## config.mk

```make
export PLATFORM = asap7
export DESIGN_NAME = frac_strobe_gen_flat
export DESIGN_NICKNAME = d
export VERILOG_FILES = /design/src/rtl/frac_strobe_gen_if.sv /design/src/rtl/frac_strobe_gen.sv /design/src/flat_wrapper.sv
export SDC_FILE = /design/constraint.sdc
export NUM_CORES = 1
export LEC_CHECK = 0
export BUFFER_PORTS_ARGS = -buffer_cell BUFx2_ASAP7_75t_R
export CORE_MARGIN = 1
export CORE_UTILIZATION = 55
export CORNER = WC
export CTS_CLUSTER_SIZE = 28
export DETAILED_ROUTE_END_ITERATION = 16
export PLACE_DENSITY = 0.75
export SYNTH_ARGS = -nofsm -noshare
export SYNTH_HDL_FRONTEND = slang
export SYNTH_SLANG_ARGS = --single-unit
```

## constraint.sdc

```tcl
# times in ps, capacitances in fF
create_clock -name clk -period 1300 [get_ports clk]
set_clock_uncertainty 20 [all_clocks]
set_input_delay 260 -clock clk [delete_from_list [all_inputs] [get_ports clk]]
set_output_delay 260 -clock clk [all_outputs]
set_load 5 [all_outputs]
```

## src/rtl/frac_strobe_gen_if.sv

```systemverilog
`default_nettype none
// ============================================================================
//  Module   : frac_strobe_gen_if
//  Purpose  : Bundles the control, configuration and status signals of the
//             fractional strobe generator.
//  Ports    : master - config/status side (drives en, load, divisors, mode,
//                      burst_len; observes strobe, busy, done, cfg_err,
//                      remaining)
//             slave  - the generator itself (mirror of master)
//  Revision : 1.0 - initial release
// ============================================================================
interface frac_strobe_gen_if #(
    parameter int N = 16,
    parameter int F = 8,
    parameter int B = 8
);
    logic         en;
    logic         load;
    logic [N-1:0] div_int;
    logic [F-1:0] div_frac;
    logic         mode;
    logic [B-1:0] burst_len;
    logic         strobe;
    logic         busy;
    logic         done;
    logic         cfg_err;
    logic [B-1:0] remaining;

    modport master (
        output en, load, div_int, div_frac, mode, burst_len,
        input  strobe, busy, done, cfg_err, remaining
    );

    modport slave (
        input  en, load, div_int, div_frac, mode, burst_len,
        output strobe, busy, done, cfg_err, remaining
    );
endinterface
`default_nettype wire

```

## src/rtl/frac_strobe_gen.sv

```systemverilog
`default_nettype none
// ============================================================================
//  Module   : frac_strobe_gen
//  Purpose  : One-cycle strobe generator with average period
//             div_int + div_frac/2^F cycles (first-order accumulation),
//             continuous or fixed-length burst operation, run/abort control
//             and reconfiguration that only takes effect at period
//             boundaries.
//  Ports    : clk - system clock (rising edge)
//             rst - synchronous active-high reset
//             sb  - slave side of frac_strobe_gen_if (control in, status out)
//  Revision : 1.0 - initial release
// ============================================================================
module frac_strobe_gen #(
    parameter int N = 16,
    parameter int F = 8,
    parameter int B = 8
) (
    input  wire logic           clk,
    input  wire logic           rst,
    frac_strobe_gen_if.slave    sb
);

    typedef enum logic [0:0] {
        IDLE = 1'b0,
        RUN  = 1'b1
    } state_t;

    state_t       state_q, state_d;
    logic [F-1:0] acc_q, acc_d;
    logic [N-1:0] cnt_q, cnt_d;
    logic [B-1:0] rem_q, rem_d;
    logic         strobe_q, strobe_d;
    logic         done_q, done_d;
    logic         err_q, err_d;
    logic         armed_q, armed_d;

    // Active configuration (governs the current period)
    logic [N-1:0] act_int_q, act_int_d;
    logic [F-1:0] act_frac_q, act_frac_d;
    logic         act_mode_q, act_mode_d;
    logic [B-1:0] act_blen_q, act_blen_d;

    // Shadow configuration captured by a load while running
    logic [N-1:0] sh_int_q, sh_int_d;
    logic [F-1:0] sh_frac_q, sh_frac_d;
    logic         sh_mode_q, sh_mode_d;
    logic [B-1:0] sh_blen_q, sh_blen_d;
    logic         pend_q, pend_d;

    // Configuration that becomes active at this edge if applied. A load in
    // the same cycle wins over an older pending shadow.
    logic [N-1:0] w_nxt_int;
    logic [F-1:0] w_nxt_frac;
    logic         w_nxt_mode;
    logic [B-1:0] w_nxt_blen;

    assign w_nxt_int  = sb.load ? sb.div_int   : (pend_q ? sh_int_q  : act_int_q);
    assign w_nxt_frac = sb.load ? sb.div_frac  : (pend_q ? sh_frac_q : act_frac_q);
    assign w_nxt_mode = sb.load ? sb.mode      : (pend_q ? sh_mode_q : act_mode_q);
    assign w_nxt_blen = sb.load ? sb.burst_len : (pend_q ? sh_blen_q : act_blen_q);

    // Period computation. The first period after IDLE uses the config that
    // was active before this edge; a boundary period uses the newly applied one.
    logic [N-1:0] w_per_int;
    logic [F-1:0] w_per_frac;
    logic         w_clamp;
    logic [N-1:0] w_eff_int;
    logic [F:0]   w_sum;
    logic [N-1:0] w_cnt_load;

    assign w_per_int  = (state_q == IDLE) ? act_int_q  : w_nxt_int;
    assign w_per_frac = (state_q == IDLE) ? act_frac_q : w_nxt_frac;
    assign w_clamp    = (w_per_int < N'(2));
    assign w_eff_int  = w_clamp ? N'(2) : w_per_int;
    assign w_sum      = {1'b0, acc_q} + {1'b0, w_per_frac};
    // P - 1 = eff + carry - 1; cannot overflow since eff >= 2
    assign w_cnt_load = w_eff_int - N'(1) + {{(N-1){1'b0}}, w_sum[F]};

    logic w_apply;

    always_comb begin
        state_d   = state_q;
        acc_d     = acc_q;
        cnt_d     = cnt_q;
        rem_d     = rem_q;
        strobe_d  = 1'b0;
        done_d    = 1'b0;
        err_d     = err_q;
        armed_d   = armed_q;
        sh_int_d  = sh_int_q;
        sh_frac_d = sh_frac_q;
        sh_mode_d = sh_mode_q;
        sh_blen_d = sh_blen_q;
        w_apply   = 1'b0;

        // A new burst needs en to have been observed low since the last one
        if (!sb.en) begin
            armed_d = 1'b1;
        end

        if (sb.load) begin
            sh_int_d  = sb.div_int;
            sh_frac_d = sb.div_frac;
            sh_mode_d = sb.mode;
            sh_blen_d = sb.burst_len;
        end

        case (state_q)
            IDLE: begin
                // In IDLE a load goes straight to the active config
                w_apply = 1'b1;
                if (sb.en && armed_q) begin
                    state_d = RUN;
                    acc_d   = w_sum[F-1:0];
                    cnt_d   = w_cnt_load;
                    err_d   = err_q | w_clamp;
                    rem_d   = act_mode_q ? act_blen_q : '0;
                end
            end
            RUN: begin
                if (!sb.en) begin
                    // Abort: silent return, pending config applied on entry
                    state_d = IDLE;
                    acc_d   = '0;
                    cnt_d   = '0;
                    rem_d   = '0;
                    w_apply = 1'b1;
                end else if (act_mode_q && (rem_q == '0)) begin
                    // Zero-length burst completes without any strobe
                    done_d  = 1'b1;
                    state_d = IDLE;
                    armed_d = 1'b0;
                    acc_d   = '0;
                    cnt_d   = '0;
                    w_apply = 1'b1;
                end else if (cnt_q == '0) begin
                    strobe_d = 1'b1;
                    w_apply  = 1'b1;
                    if (act_mode_q && (rem_q == B'(1))) begin
                        done_d  = 1'b1;
                        rem_d   = '0;
                        state_d = IDLE;
                        armed_d = 1'b0;
                        acc_d   = '0;
                        cnt_d   = '0;
                    end else begin
                        acc_d = w_sum[F-1:0];
                        cnt_d = w_cnt_load;
                        err_d = err_q | w_clamp;
                        if (!w_nxt_mode) begin
                            rem_d = '0;
                        end else if (act_mode_q) begin
                            rem_d = rem_q - B'(1);
                        end else begin
                            rem_d = w_nxt_blen;
                        end
                    end
                end else begin
                    cnt_d = cnt_q - N'(1);
                end
            end
            default: begin
                state_d = IDLE;
            end
        endcase

        if (w_apply) begin
            act_int_d  = w_nxt_int;
            act_frac_d = w_nxt_frac;
            act_mode_d = w_nxt_mode;
            act_blen_d = w_nxt_blen;
            pend_d     = 1'b0;
        end else begin
            act_int_d  = act_int_q;
            act_frac_d = act_frac_q;
            act_mode_d = act_mode_q;
            act_blen_d = act_blen_q;
            pend_d     = pend_q | sb.load;
        end
    end

    always_ff @(posedge clk) begin
        if (rst) begin
            state_q    <= IDLE;
            acc_q      <= '0;
            cnt_q      <= '0;
            rem_q      <= '0;
            strobe_q   <= 1'b0;
            done_q     <= 1'b0;
            err_q      <= 1'b0;
            armed_q    <= 1'b1;
            act_int_q  <= N'(2);
            act_frac_q <= '0;
            act_mode_q <= 1'b0;
            act_blen_q <= '0;
            sh_int_q   <= N'(2);
            sh_frac_q  <= '0;
            sh_mode_q  <= 1'b0;
            sh_blen_q  <= '0;
            pend_q     <= 1'b0;
        end else begin
            state_q    <= state_d;
            acc_q      <= acc_d;
            cnt_q      <= cnt_d;
            rem_q      <= rem_d;
            strobe_q   <= strobe_d;
            done_q     <= done_d;
            err_q      <= err_d;
            armed_q    <= armed_d;
            act_int_q  <= act_int_d;
            act_frac_q <= act_frac_d;
            act_mode_q <= act_mode_d;
            act_blen_q <= act_blen_d;
            sh_int_q   <= sh_int_d;
            sh_frac_q  <= sh_frac_d;
            sh_mode_q  <= sh_mode_d;
            sh_blen_q  <= sh_blen_d;
            pend_q     <= pend_d;
        end
    end

    assign sb.strobe    = strobe_q;
    assign sb.busy      = (state_q == RUN);
    assign sb.done      = done_q;
    assign sb.cfg_err   = err_q;
    assign sb.remaining = rem_q;

endmodule
`default_nettype wire

```

## src/flat_wrapper.sv

```systemverilog
// flat-port wrapper written by rule: the top's interface ports become plain ports
module frac_strobe_gen_flat 
#(
    parameter int N = 16,
    parameter int F = 8,
    parameter int B = 8
)
  (clk, rst, sb_en, sb_load, sb_div_int, sb_div_frac, sb_mode, sb_burst_len, sb_strobe, sb_busy, sb_done, sb_cfg_err, sb_remaining);
  frac_strobe_gen_if #(.N(N), .F(F), .B(B)) sb_i ();
  input  wire logic clk;
  input  wire logic rst;
  input wire logic [$bits(sb_i.en)-1:0] sb_en;
  input wire logic [$bits(sb_i.load)-1:0] sb_load;
  input wire logic [$bits(sb_i.div_int)-1:0] sb_div_int;
  input wire logic [$bits(sb_i.div_frac)-1:0] sb_div_frac;
  input wire logic [$bits(sb_i.mode)-1:0] sb_mode;
  input wire logic [$bits(sb_i.burst_len)-1:0] sb_burst_len;
  output wire logic [$bits(sb_i.strobe)-1:0] sb_strobe;
  output wire logic [$bits(sb_i.busy)-1:0] sb_busy;
  output wire logic [$bits(sb_i.done)-1:0] sb_done;
  output wire logic [$bits(sb_i.cfg_err)-1:0] sb_cfg_err;
  output wire logic [$bits(sb_i.remaining)-1:0] sb_remaining;
  assign sb_i.en = sb_en;
  assign sb_i.load = sb_load;
  assign sb_i.div_int = sb_div_int;
  assign sb_i.div_frac = sb_div_frac;
  assign sb_i.mode = sb_mode;
  assign sb_i.burst_len = sb_burst_len;
  assign sb_strobe = sb_i.strobe;
  assign sb_busy = sb_i.busy;
  assign sb_done = sb_i.done;
  assign sb_cfg_err = sb_i.cfg_err;
  assign sb_remaining = sb_i.remaining;
  frac_strobe_gen #(.N(N), .F(F), .B(B)) u_core (.clk(clk), .rst(rst), .sb(sb_i));
endmodule
```

# After elaboration in Yosys (flattened, before gate mapping)
# Index checks and enable logic that the tools add are counted.
# W data, S select, Z words.
dict set report classes {
  reduce_logical 11
  n_eq_ne 9
  bitwise 4
  n_mux 57
  magnitude_cmp 1
  addsub 5
}
# op n
set ops {}
lappend ops {{$mux W16} 9}
lappend ops {{$mux W8} 18}
lappend ops {{$pmux W16 S2} 1}
lappend ops {{$pmux W8 S2} 2}
lappend ops {{$sub A16 B1 Y16 const B} 2}
lappend ops {{$mux W1} 24}
lappend ops {{$add A16 B1 Y16} 1}
lappend ops {{$logic_not A16 Y1} 1}
lappend ops {{$lt A16 B2 Y1 const B} 1}
lappend ops {{$ne A2 B2 Y1 const B} 5}
lappend ops {{$add A8 B8 Y9} 1}
lappend ops {{$eq A8 B1 Y1 const B} 1}
lappend ops {{$logic_not A8 Y1} 1}
lappend ops {{$sub A8 B1 Y8 const B} 1}
lappend ops {{$ne A3 B3 Y1 const B} 2}
lappend ops {{$pmux W1 S2} 3}
lappend ops {{$reduce_and A5 Y1} 1}
lappend ops {{$ne A4 B4 Y1 const B} 1}
lappend ops {{$reduce_or A4 Y1} 1}
lappend ops {{$logic_and A1 B1 Y1} 3}
lappend ops {{$reduce_and A3 Y1} 1}
lappend ops {{$reduce_or A3 Y1} 1}
lappend ops {{$not A1 Y1} 2}
lappend ops {{$or A1 B1 Y1} 2}
lappend ops {{other kinds (2)} 2}
dict set report totals {
  wordCells 104
  out_inout_bits 12
  regBits 104
}

# Depth between registers and ports, before layout
# Gate-level depths: netlist of the first run.
dict set report depth {
  ltp_word 12
  depth_mapped 20
}

# Worst setup path before layout of the first run
# OpenSTA, ideal clock, no wires.
dict set report synth_timing {
  kind {input-to-reg}
  startpoint {input sb_load}
  endpoint {register u_core.cnt_q[6]}
  slack_ps 241.7
  n_path_buf 7
  required_time_ps 1252.7
  arrival_time_ps 1011.0
  setup_ps 27.3
  stages 19
  path_cell_list {BUFx6f BUFx12f BUFx4f BUFx2 BUFx2 AO21x1 OA21x2 FAx1 OA21x2 AND3x1 OA31x2 OA31x2 AO21x2 BUFx12f AND4x1 XNOR2x1 AO22x1 AO32x1 BUFx3}
}
dict set report synth_via {
  elab_chain_len 11
  elab_cells_between_ends 15
}
# element line
set synth_lines {}
lappend synth_lines {{start: declaration} flat_wrapper.sv:13} ;# input wire logic [$bits(sb_i.load)-1:0] sb_load;
lappend synth_lines {{$mux W16} frac_strobe_gen.sv:58} ;# assign w_nxt_int = sb.load ? sb.div_int : (pend_q ? sh_int_q : act_int_q);
lappend synth_lines {{$mux W16} frac_strobe_gen.sv:72} ;# assign w_per_int = (state_q == IDLE) ? act_int_q : w_nxt_int;
lappend synth_lines {{$lt A16 B2 Y1} frac_strobe_gen.sv:74} ;# assign w_clamp = (w_per_int < N'(2));
lappend synth_lines {{$mux W16} frac_strobe_gen.sv:75} ;# assign w_eff_int = w_clamp ? N'(2) : w_per_int;
lappend synth_lines {{$sub A16 B1 Y16} frac_strobe_gen.sv:78} ;# assign w_cnt_load = w_eff_int - N'(1) + {{(N-1){1'b0}}, w_sum[F]};
lappend synth_lines {{$add A16 B1 Y16 (*)} frac_strobe_gen.sv:78}
lappend synth_lines {{$mux W16} frac_strobe_gen.sv:140} ;# if (act_mode_q && (rem_q == B'(1))) begin
lappend synth_lines {{$mux W16} frac_strobe_gen.sv:137} ;# end else if (cnt_q == '0) begin
lappend synth_lines {{$mux W16} frac_strobe_gen.sv:129} ;# end else if (act_mode_q && (rem_q == '0)) begin
lappend synth_lines {{$mux W16} frac_strobe_gen.sv:122} ;# if (!sb.en) begin
lappend synth_lines {{$pmux W16 S2 (*)} frac_strobe_gen.sv:109} ;# case (state_q)
lappend synth_lines {{end signal: assignment} frac_strobe_gen.sv:205} ;# cnt_q <= cnt_d;
lappend synth_lines {{end: declaration} frac_strobe_gen.sv:31} ;# logic [N-1:0] cnt_q, cnt_d;
# Mark *: on every way between the ends. The rest lies on a longest branch, timed or not. The select of a mux whose other input is x is not followed.
# A chain may end at the register's enable or synchronous reset.

# Final worst setup path of the first run
dict set report layout_timing {
  startpoint {input sb_load}
  endpoint {register u_core.cnt_q[2]}
}
# The elaborated chain is that of the path after synthesis.

==> results by group, run 1 <==
Synth
  • Sequential fraction of the synthesis area: 0.285
  • Synth cell types: 50
  • Dominant cell type by area after synthesis: DFFHQNx1
  • Syn_area_per_cell: 0.126 µm²
  • Yosys warning count: 1
  • Asr flop ratio synth: 0
  • Syn nets: 884
  • Ys flop type: DFFHQNx1
  • Area share of the largest cell type after synthesis: 0.285
  • Synthesis-stage register bit count: 104
  • Synth Instances: 845
  • Synthesized area: 106 µm²
  • Top post-synthesis cells by area: DFFHQNx1 (29%), OA21x2 (6.3%), NAND2x1 (5.3%), OA211x2 (5.3%), NOR2x1 (4.3%)

Worst setup path
  • Reg2reg start: u_core.pend_q$_SDFF_PP0_
  • Critical path fanouts, max: 77
  • Worst setup SP type: input port
  • WP depth: 12
  • Worst path most repeated cell: OA31x2
  • Setup crit end kind: flop
  • Slowest stage cell, crit path: BUFx5
  • Slowest stage delay, CP: 125 ps
  • Critical-path cell list: BUFx4 > BUFx5 > OR2x2 > OA21x2 > AND4x1 > OA31x2 > OA31x2 > AO21x2 > AND4x2 > XNOR2x1 > AO221x1 > OA211x2
  • Top delay family on crit path: compound AO/OA/AOI/OAI gates
  • Crit Path Class: in2reg
  • Required time worst endpoint: 1356 ps
  • Worst reg2reg setup slack: 376 ps
  • FF-to-FF path depth: 14
  • Crit path buf inv count: 2
  • Worst Path Arrival: 1011 ps
  • Crit Reg-Reg Endpoint: u_core.cnt_q[2]$_SDFFE_PP0P_

Global route
  • Largest net degree at the start of global routing: 78
  • Total track usage: 0.101
  • First-pass GRT wire length: 3340 µm
  • Vias in the first global route: 6961
  • Global route overflow: 0

Route
  • Routed len/inst: 2.25 µm
  • Routed vias: 7560
  • Initial DRC Count: 206
  • Avg Vias per Cell: 8.09
  • DRT Pass-1 Iters: 4
  • Drt drc: 0
  • Routed Antenna Nets: 0
  • Total Wirelength: 2100 µm

CTS
  • H-tree depth: 3
  • CTS tree: done
  • Post-CTS Setup Bufs: 0
  • CTS root buf: BUFx4
  • Clock slew at reported path FFs: 51 ps
  • Clk Latency, worst-skew pair: 101 ps
  • Cts bufs inserted: 9
  • Clock buffer depth: 2
  • Clock sink count: 104
  • CTS Hold Buffers Added: 0
  • CTS resizes: 0

Power and ir drop
  • PwrDens: 2070 nW/µm²
  • Peak supply drop: 0.804 mV
  • Leakage: 1200 nW

Worst hold path
  • Worst Hold Class: reg2reg
  • Hold Path Sink: u_core.act_blen_q[3]$_SDFFE_PP0P_
  • Hold path start: u_core.act_blen_q[3]$_SDFFE_PP0P_
  • Worst hold path depth: 1

Finish
  • # fillers: 978
  • Antenna Cells: 0
  • Synth-to-Final Area Change: 1.48%
  • Area of the multi-input gates: 64.9 µm²
  • FF+latch area: 30.4 µm²
  • Share of layout cells above drive strength 1: 0.359
  • Post-layout nets: 866

Floorplan
  • Core area: 190 µm²
  • Initial Util: 0.558
  • Total die area: 253 µm²
  • Chip height: 15.9 µm
  • Chip width: 15.9 µm
  • FP Rows: 51
  • # IOs: 49

Flow run
  • Max-Cap Viols: 0

Timing
  • Max-slew headroom: 0.177
  • Min Hold Slack: 72.8 ps
  • Slew @ Worst Pin: 263 ps
  • Slew Viols, Final: 0
  • Tcrit/Tclk final: 0.734
  • Top achievable clock speed: 1.05 GHz
  • Endpoints failing hold: 0
  • Setup_tns: 0 ps
  • Final-report setup violation count: 0
  • Period minus WS final: 955 ps
  • RSZ-0062 raised after global routing: no

Place
  • Port-buffer cells: 48
  • Placed wire-length estimate: 1440 µm
  • GPL Wtd Cong: 0.564

Outcome
  • Status: complete, no violations
power breakdown:
part	switching, mW	internal (mW)
clock network	0.0277	0.0215
logic	0.0394	0.0414
registers	0.00816	0.0840
total	0.0753	0.147
metrics by stage:
stage,std cells,power (mW),setup WS [ps],instance area (µm²),utilization
CTS,934,0.223,356,108,0.566
detailed placement,918,0.177,250,106,0.554
global placement,918,0.176,251,106,0.554
floorplan,845,0.171,242,106,-
finish,934,0.223,345,108,0.566
global route,934,0.230,327,108,0.566
state kept, by name, indices dropped and copies added, names as in the netlist:
register,flops
u_core.act_mode_q,1
u_core.pend_q,1
u_core.sh_int_q,16
u_core.sh_frac_q,8
u_core.sb.busy,1
u_core.sh_mode_q,1
u_core.sb.strobe,1
u_core.acc_q,8
u_core.act_frac_q,8
u_core.act_blen_q,8
u_core.sb.done,1
u_core.sb.cfg_err,1
u_core.sh_blen_q,8
u_core.cnt_q,16
u_core.armed_q,1
u_core.act_int_q,16
u_core.sb.remaining,8
per-layer routing:
layer  track usage  wire length, µm
M7               0                0
M5          0.0184               43
M3           0.212             1060
M6               0                0
M2           0.237              808
M4          0.0195              190
area by class of cell:
type | count | share of cell area
clock inverters | 4 | 0.00608
repair buffers | 56 | 0.0387
inverters | 69 | 0.0291
multi-input cells | 587 | 0.602
flip-flops and latches | 104 | 0.282
clock buffers | 12 | 0.0155
well taps | 102 | 0.0276
cells by family (layout without fill, tap and decap cells):
group                      after synthesis  in the layout  synth area share
adders and majority gates                7              7            0.0100
AOI/OAI and AO/OA                      270            270             0.311
and+or+nand+nor                        282            282             0.246
buffers and inverters                  154            141             0.104
DFF                                    104            104             0.285
xor gates and xnor gates                28             28            0.0436
synthesized netlist by cell type, types with 3 or more instances:
cell type and instances:
AND2x2 51, AND3x1 46, AND4x1 14, AND5x1 8, AO21x1 48, AO221x1 17
AO32x1 11, AOI211x1 20, AOI21x1 6, AOI221x1 13, BUFx12f 5, BUFx2 57
BUFx3 14, BUFx6f 7, DFFHQNx1 104, INVx1 66, MAJx2 5, NAND2x1 64
NOR2x1 52, OA211x2 48, OA21x2 66, OA22x2 4, OA31x2 3, OAI21x1 10
OAI22x1 20, OR2x2 12, OR3x1 19, XNOR2x1 8, XNOR2x2 15, XOR2x2 3
worst max path at each step:
| stage | start | endpoint |
|---|---|---|
| after floorplan | sb_load | u_core.cnt_q[6]$_SDFFE_PP0P_ |
| after global placement | sb_load | u_core.cnt_q[2]$_SDFFE_PP0P_ |
| after detailed placement | sb_load | u_core.cnt_q[2]$_SDFFE_PP0P_ |
| after CTS | sb_load | u_core.cnt_q[2]$_SDFFE_PP0P_ |
| after global routing | sb_load | u_core.cnt_q[2]$_SDFFE_PP0P_ |
| final | sb_load | u_core.cnt_q[2]$_SDFFE_PP0P_ |
placed cells by master (no fill, tap or decap), types with 3 or more instances in the layout:
| master | count |
|---|---|
| OAI21x1 | 10 |
| OA211x2 | 48 |
| AND2x2 | 51 |
| OR2x2 | 12 |
| XNOR2x2 | 15 |
| OAI22x1 | 20 |
| MAJx2 | 5 |
| OA31x2 | 3 |
| OA21x2 | 66 |
| AOI221x1 | 13 |
| AND3x1 | 46 |
| AO21x1 | 48 |
| AND5x1 | 8 |
| AO221x1 | 17 |
| XNOR2x1 | 8 |
| NAND2x1 | 64 |
| OR3x1 | 19 |
| AO32x1 | 11 |
| NOR2x1 | 52 |
| AOI211x1 | 20 |
| AND4x1 | 14 |
| XOR2x2 | 3 |
| OA22x2 | 4 |
| AOI21x1 | 6 |
| DFFHQNx1 | 102 |
| INVx1 | 65 |
| BUFx2 | 53 |
| BUFx4 | 10 |
Power figures use the tool's default switching activity.
==> inputs of run 2 (changes only) <==
PLACE_DENSITY = 0.78   (was 0.75)
clock period = 790 ps   (was 1300 ps; I/O delays follow)
==> run 2 against run 1 <==
  * Sequential power rose by 63%
  * Total power rose by 65%
  * Die area did not move
  * Count of clock-buffer cells in the layout did not move
  * Via count rose by 3.3%
  * Critical path depth rose by 4
  * Worst hold slack got worse by 1.1 ps
  * Global-route usage fell by 0.093 points
  * Clock power rose by 49%
  * Flip-flop and latch count did not move
  * First-iteration DRC count fell by 17%
  * Critical path type is now reg2reg
  * Largest cell class unchanged
  * Largest power group unchanged
==> results by group, run 2 (synthesized netlist as in run 1, its figures left out) <==
Power and ir drop
  • Clock network power share: 0.200 (was 0.220)
  • Power share of the sequential group: 0.410 (was 0.414)
  • Peak supply drop: 1.13 mV (was 0.804 mV)
  • Int Pwr: 244 µW (was 147 µW)
  • Combinational power share: 0.390 (was 0.366)
  • Leakage: 1290 nW (was 1200 nW)
  • PwrDens: 3270 nW/µm² (was 2070 nW/µm²)
  • Net Sw Power: 122 µW (was 75.3 µW)
  • Sw frac: 0.332 (was 0.337)

Global route
  • Vias in the first global route: 6913 (was 6961)
  • Total track usage: 0.0997 (was 0.101)
  • GR peak layer: M2 (unchanged)
  • M4 usage: 0.0201 (was 0.0195)
  • Largest net degree at the start of global routing: 52 (was 78)
  • Global route overflow: 0 (unchanged)
  • M2 usage: 0.246 (was 0.237)
  • Global-route M3 utilization: 0.196 (was 0.212)
  • First-pass GRT wire length: 3280 µm (was 3340 µm)

Finish
  • Most frequent cells in the layout: DFFHQNx1 (102), BUFx2 (101), OA21x2 (66) (was DFFHQNx1 (102), OA21x2 (66), INVx1 (65))
  • # fillers: 978 (unchanged)
  • Biggest regs: u_core.act_int_q (16), u_core.cnt_q (16), u_core.sh_int_q (16) (unchanged)
  • Commonest non-fill, non-tap cell in the layout: DFFHQNx1 (unchanged)
  • Antenna Cells: 0 (unchanged)
  • Synth-to-Final Area Change: 5.82% (was 1.48%)
  • Share of layout cells above drive strength 1: 0.403 (was 0.359)
  • Design area: 112 µm² (was 108 µm²)
  • Post-layout nets: 928 (was 866)

CTS
  • CTS root buf: BUFx4 (unchanged)
  • Clock buffer depth: 2 (unchanged)
  • Cts bufs inserted: 9 (unchanged)
  • Clk Latency, worst-skew pair: 99 ps (was 101 ps)
  • Clock slew at reported path FFs: 45 ps (was 51 ps)
  • CTS tree: done (unchanged)
  • H-tree depth: 3 (unchanged)
  • Post-CTS Setup Bufs: 0 (unchanged)
  • Clock sink count: 104 (unchanged)

Timing
  • Top achievable clock speed: 1.30 GHz
  • Period minus WS final: 769 ps
  • Max-slew headroom: 0.317 (was 0.177)
  • Endpoints failing hold: 0 (unchanged)
  • Slew @ Worst Pin: 219 ps (was 263 ps)
  • Slew Viols, Final: 0 (unchanged)
  • RSZ-0062 raised after global routing: no (unchanged)
  • Setup_tns: 0 ps (unchanged)
  • Final-report setup violation count: 0 (unchanged)
  • Tcrit/Tclk final: 0.973

Outcome
  • Status: complete, no violations (unchanged)

Route
  • Avg Vias per Cell: 7.85 (was 8.09)
  • Routed Antenna Nets: 0 (unchanged)
  • Total Wirelength: 2040 µm (was 2100 µm)
  • DRT Pass-1 Iters: 4 (unchanged)
  • Drt drc: 0 (unchanged)
  • Routed vias: 7806 (was 7560)
  • Initial DRC Count: 172 (was 206)
  • Routed len/inst: 2.05 µm (was 2.25 µm)

Worst setup path
  • Worst setup SP type: flop (was input port)
  • Setup crit end kind: flop (unchanged)
  • Required time worst endpoint: 848 ps (was 1356 ps)
  • Crit Path Class: reg2reg (was in2reg)
  • Critical path fanouts, max: 6 (was 77)
  • Worst Path Arrival: 827 ps (was 1011 ps)
  • FF-to-FF path depth: 16 (was 14)

Place
  • Placed Instance Area: 110 µm² (was 106 µm²)
  • Port-buffer cells: 48 (unchanged)
  • GPL Wtd Cong: 0.568 (was 0.564)
  • Placed wire-length estimate: 1420 µm (was 1440 µm)

Floorplan
  • # IOs: 49 (unchanged)
  • Total die area: 253 µm² (unchanged)
  • Chip width: 15.9 µm (unchanged)
  • Chip height: 15.9 µm (unchanged)
  • Core area: 190 µm² (unchanged)
  • FP Rows: 51 (unchanged)
  • Initial Util: 0.558 (unchanged)

Flow run
  • Max-Cap Viols: 0 (unchanged)

Worst hold path
  • Worst hold path depth: 1 (unchanged)
  • Worst Hold Class: reg2reg (unchanged)
## run 2: critical path: stages, from the launching register on
cell and delay, ps:
DFFHQNx2 119, BUFx2 52, INVx4 14, OA21x2 32, OA22x2 38, NOR2x1 20
FAx1 49, OA21x2 45, AND3x1 38, OA31x2 44, OA31x2 44, AO21x2 45
BUFx3 41, NAND3x2 17, XOR2x2 50, AO221x1 38, OA211x2 39
## run 2: final timing paths
path	start	endpoint	slack, ps
worst max-delay path	u_core.pend_q$_SDFF_PP0_	u_core.cnt_q[5]$_SDFFE_PP0P_	21
worst min-delay path	u_core.act_frac_q[7]$_SDFFE_PP0P_	u_core.act_frac_q[7]$_SDFFE_PP0P_	72
worst max register to register	u_core.pend_q$_SDFF_PP0_	u_core.cnt_q[5]$_SDFFE_PP0P_	21
worst min register to register	u_core.act_frac_q[7]$_SDFFE_PP0P_	u_core.act_frac_q[7]$_SDFFE_PP0P_	72
## run 2: layer usage
| layer | wire length, µm | vias to the layer above |
|---|---|---|
| M4 | 207 | 41 |
| M2 | 809 | 4259 |
| M1 | - | 3044 |
| M3 | 983 | 462 |
| M6 | 0 | 0 |
| M5 | 39 | 0 |
| M7 | 0 | - |
## run 2: final cells by class
class | instances | area (µm²) | share of cell area
multi-input combinational | 588 | 65.0 | 0.578
sequential | 104 | 30.4 | 0.270
timing repair buffer | 117 | 9.04 | 0.0804
inverter | 69 | 3.21 | 0.0285
tap | 102 | 2.97 | 0.0265
clock buffer | 12 | 1.59 | 0.0141
clock inverter | 3 | 0.262 | 0.00233
## run 2: metrics by stage
stage	cells	hold slack, ps	setup slack [ps]	total power, mW	utilization
after detailed placement	979	70.8	-68.5	0.298	0.580
after global routing	995	75.3	3.00	0.380	0.591
final	995	71.6	21.4	0.368	0.591
after global placement	979	70.7	-65.5	0.297	0.580
after floorplan	845	66.4	-100	0.283	-
after CTS	994	71.3	14.1	0.367	0.590
## run 2: repair_timing
action,4_1_cts,5_1_grt
resized for setup,0,1
hold endpoints to repair,0,0
endpoints found under the setup margin,0,7
hold buffers,0,0
## run 2: power by group through the flow
| stage | clock network (mW) | registers, mW | logic [mW] |
|---|---|---|---|
| 2_1_floorplan | 0 | 0.154 | 0.129 |
| 3_3_place_gp | 0 | 0.156 | 0.141 |
| 3_5_place_dp | 0 | 0.156 | 0.142 |
| 4_1_cts | 0.0738 | 0.151 | 0.143 |
| 5_1_grt | 0.0777 | 0.152 | 0.150 |
| 6_report | 0.0734 | 0.151 | 0.144 |
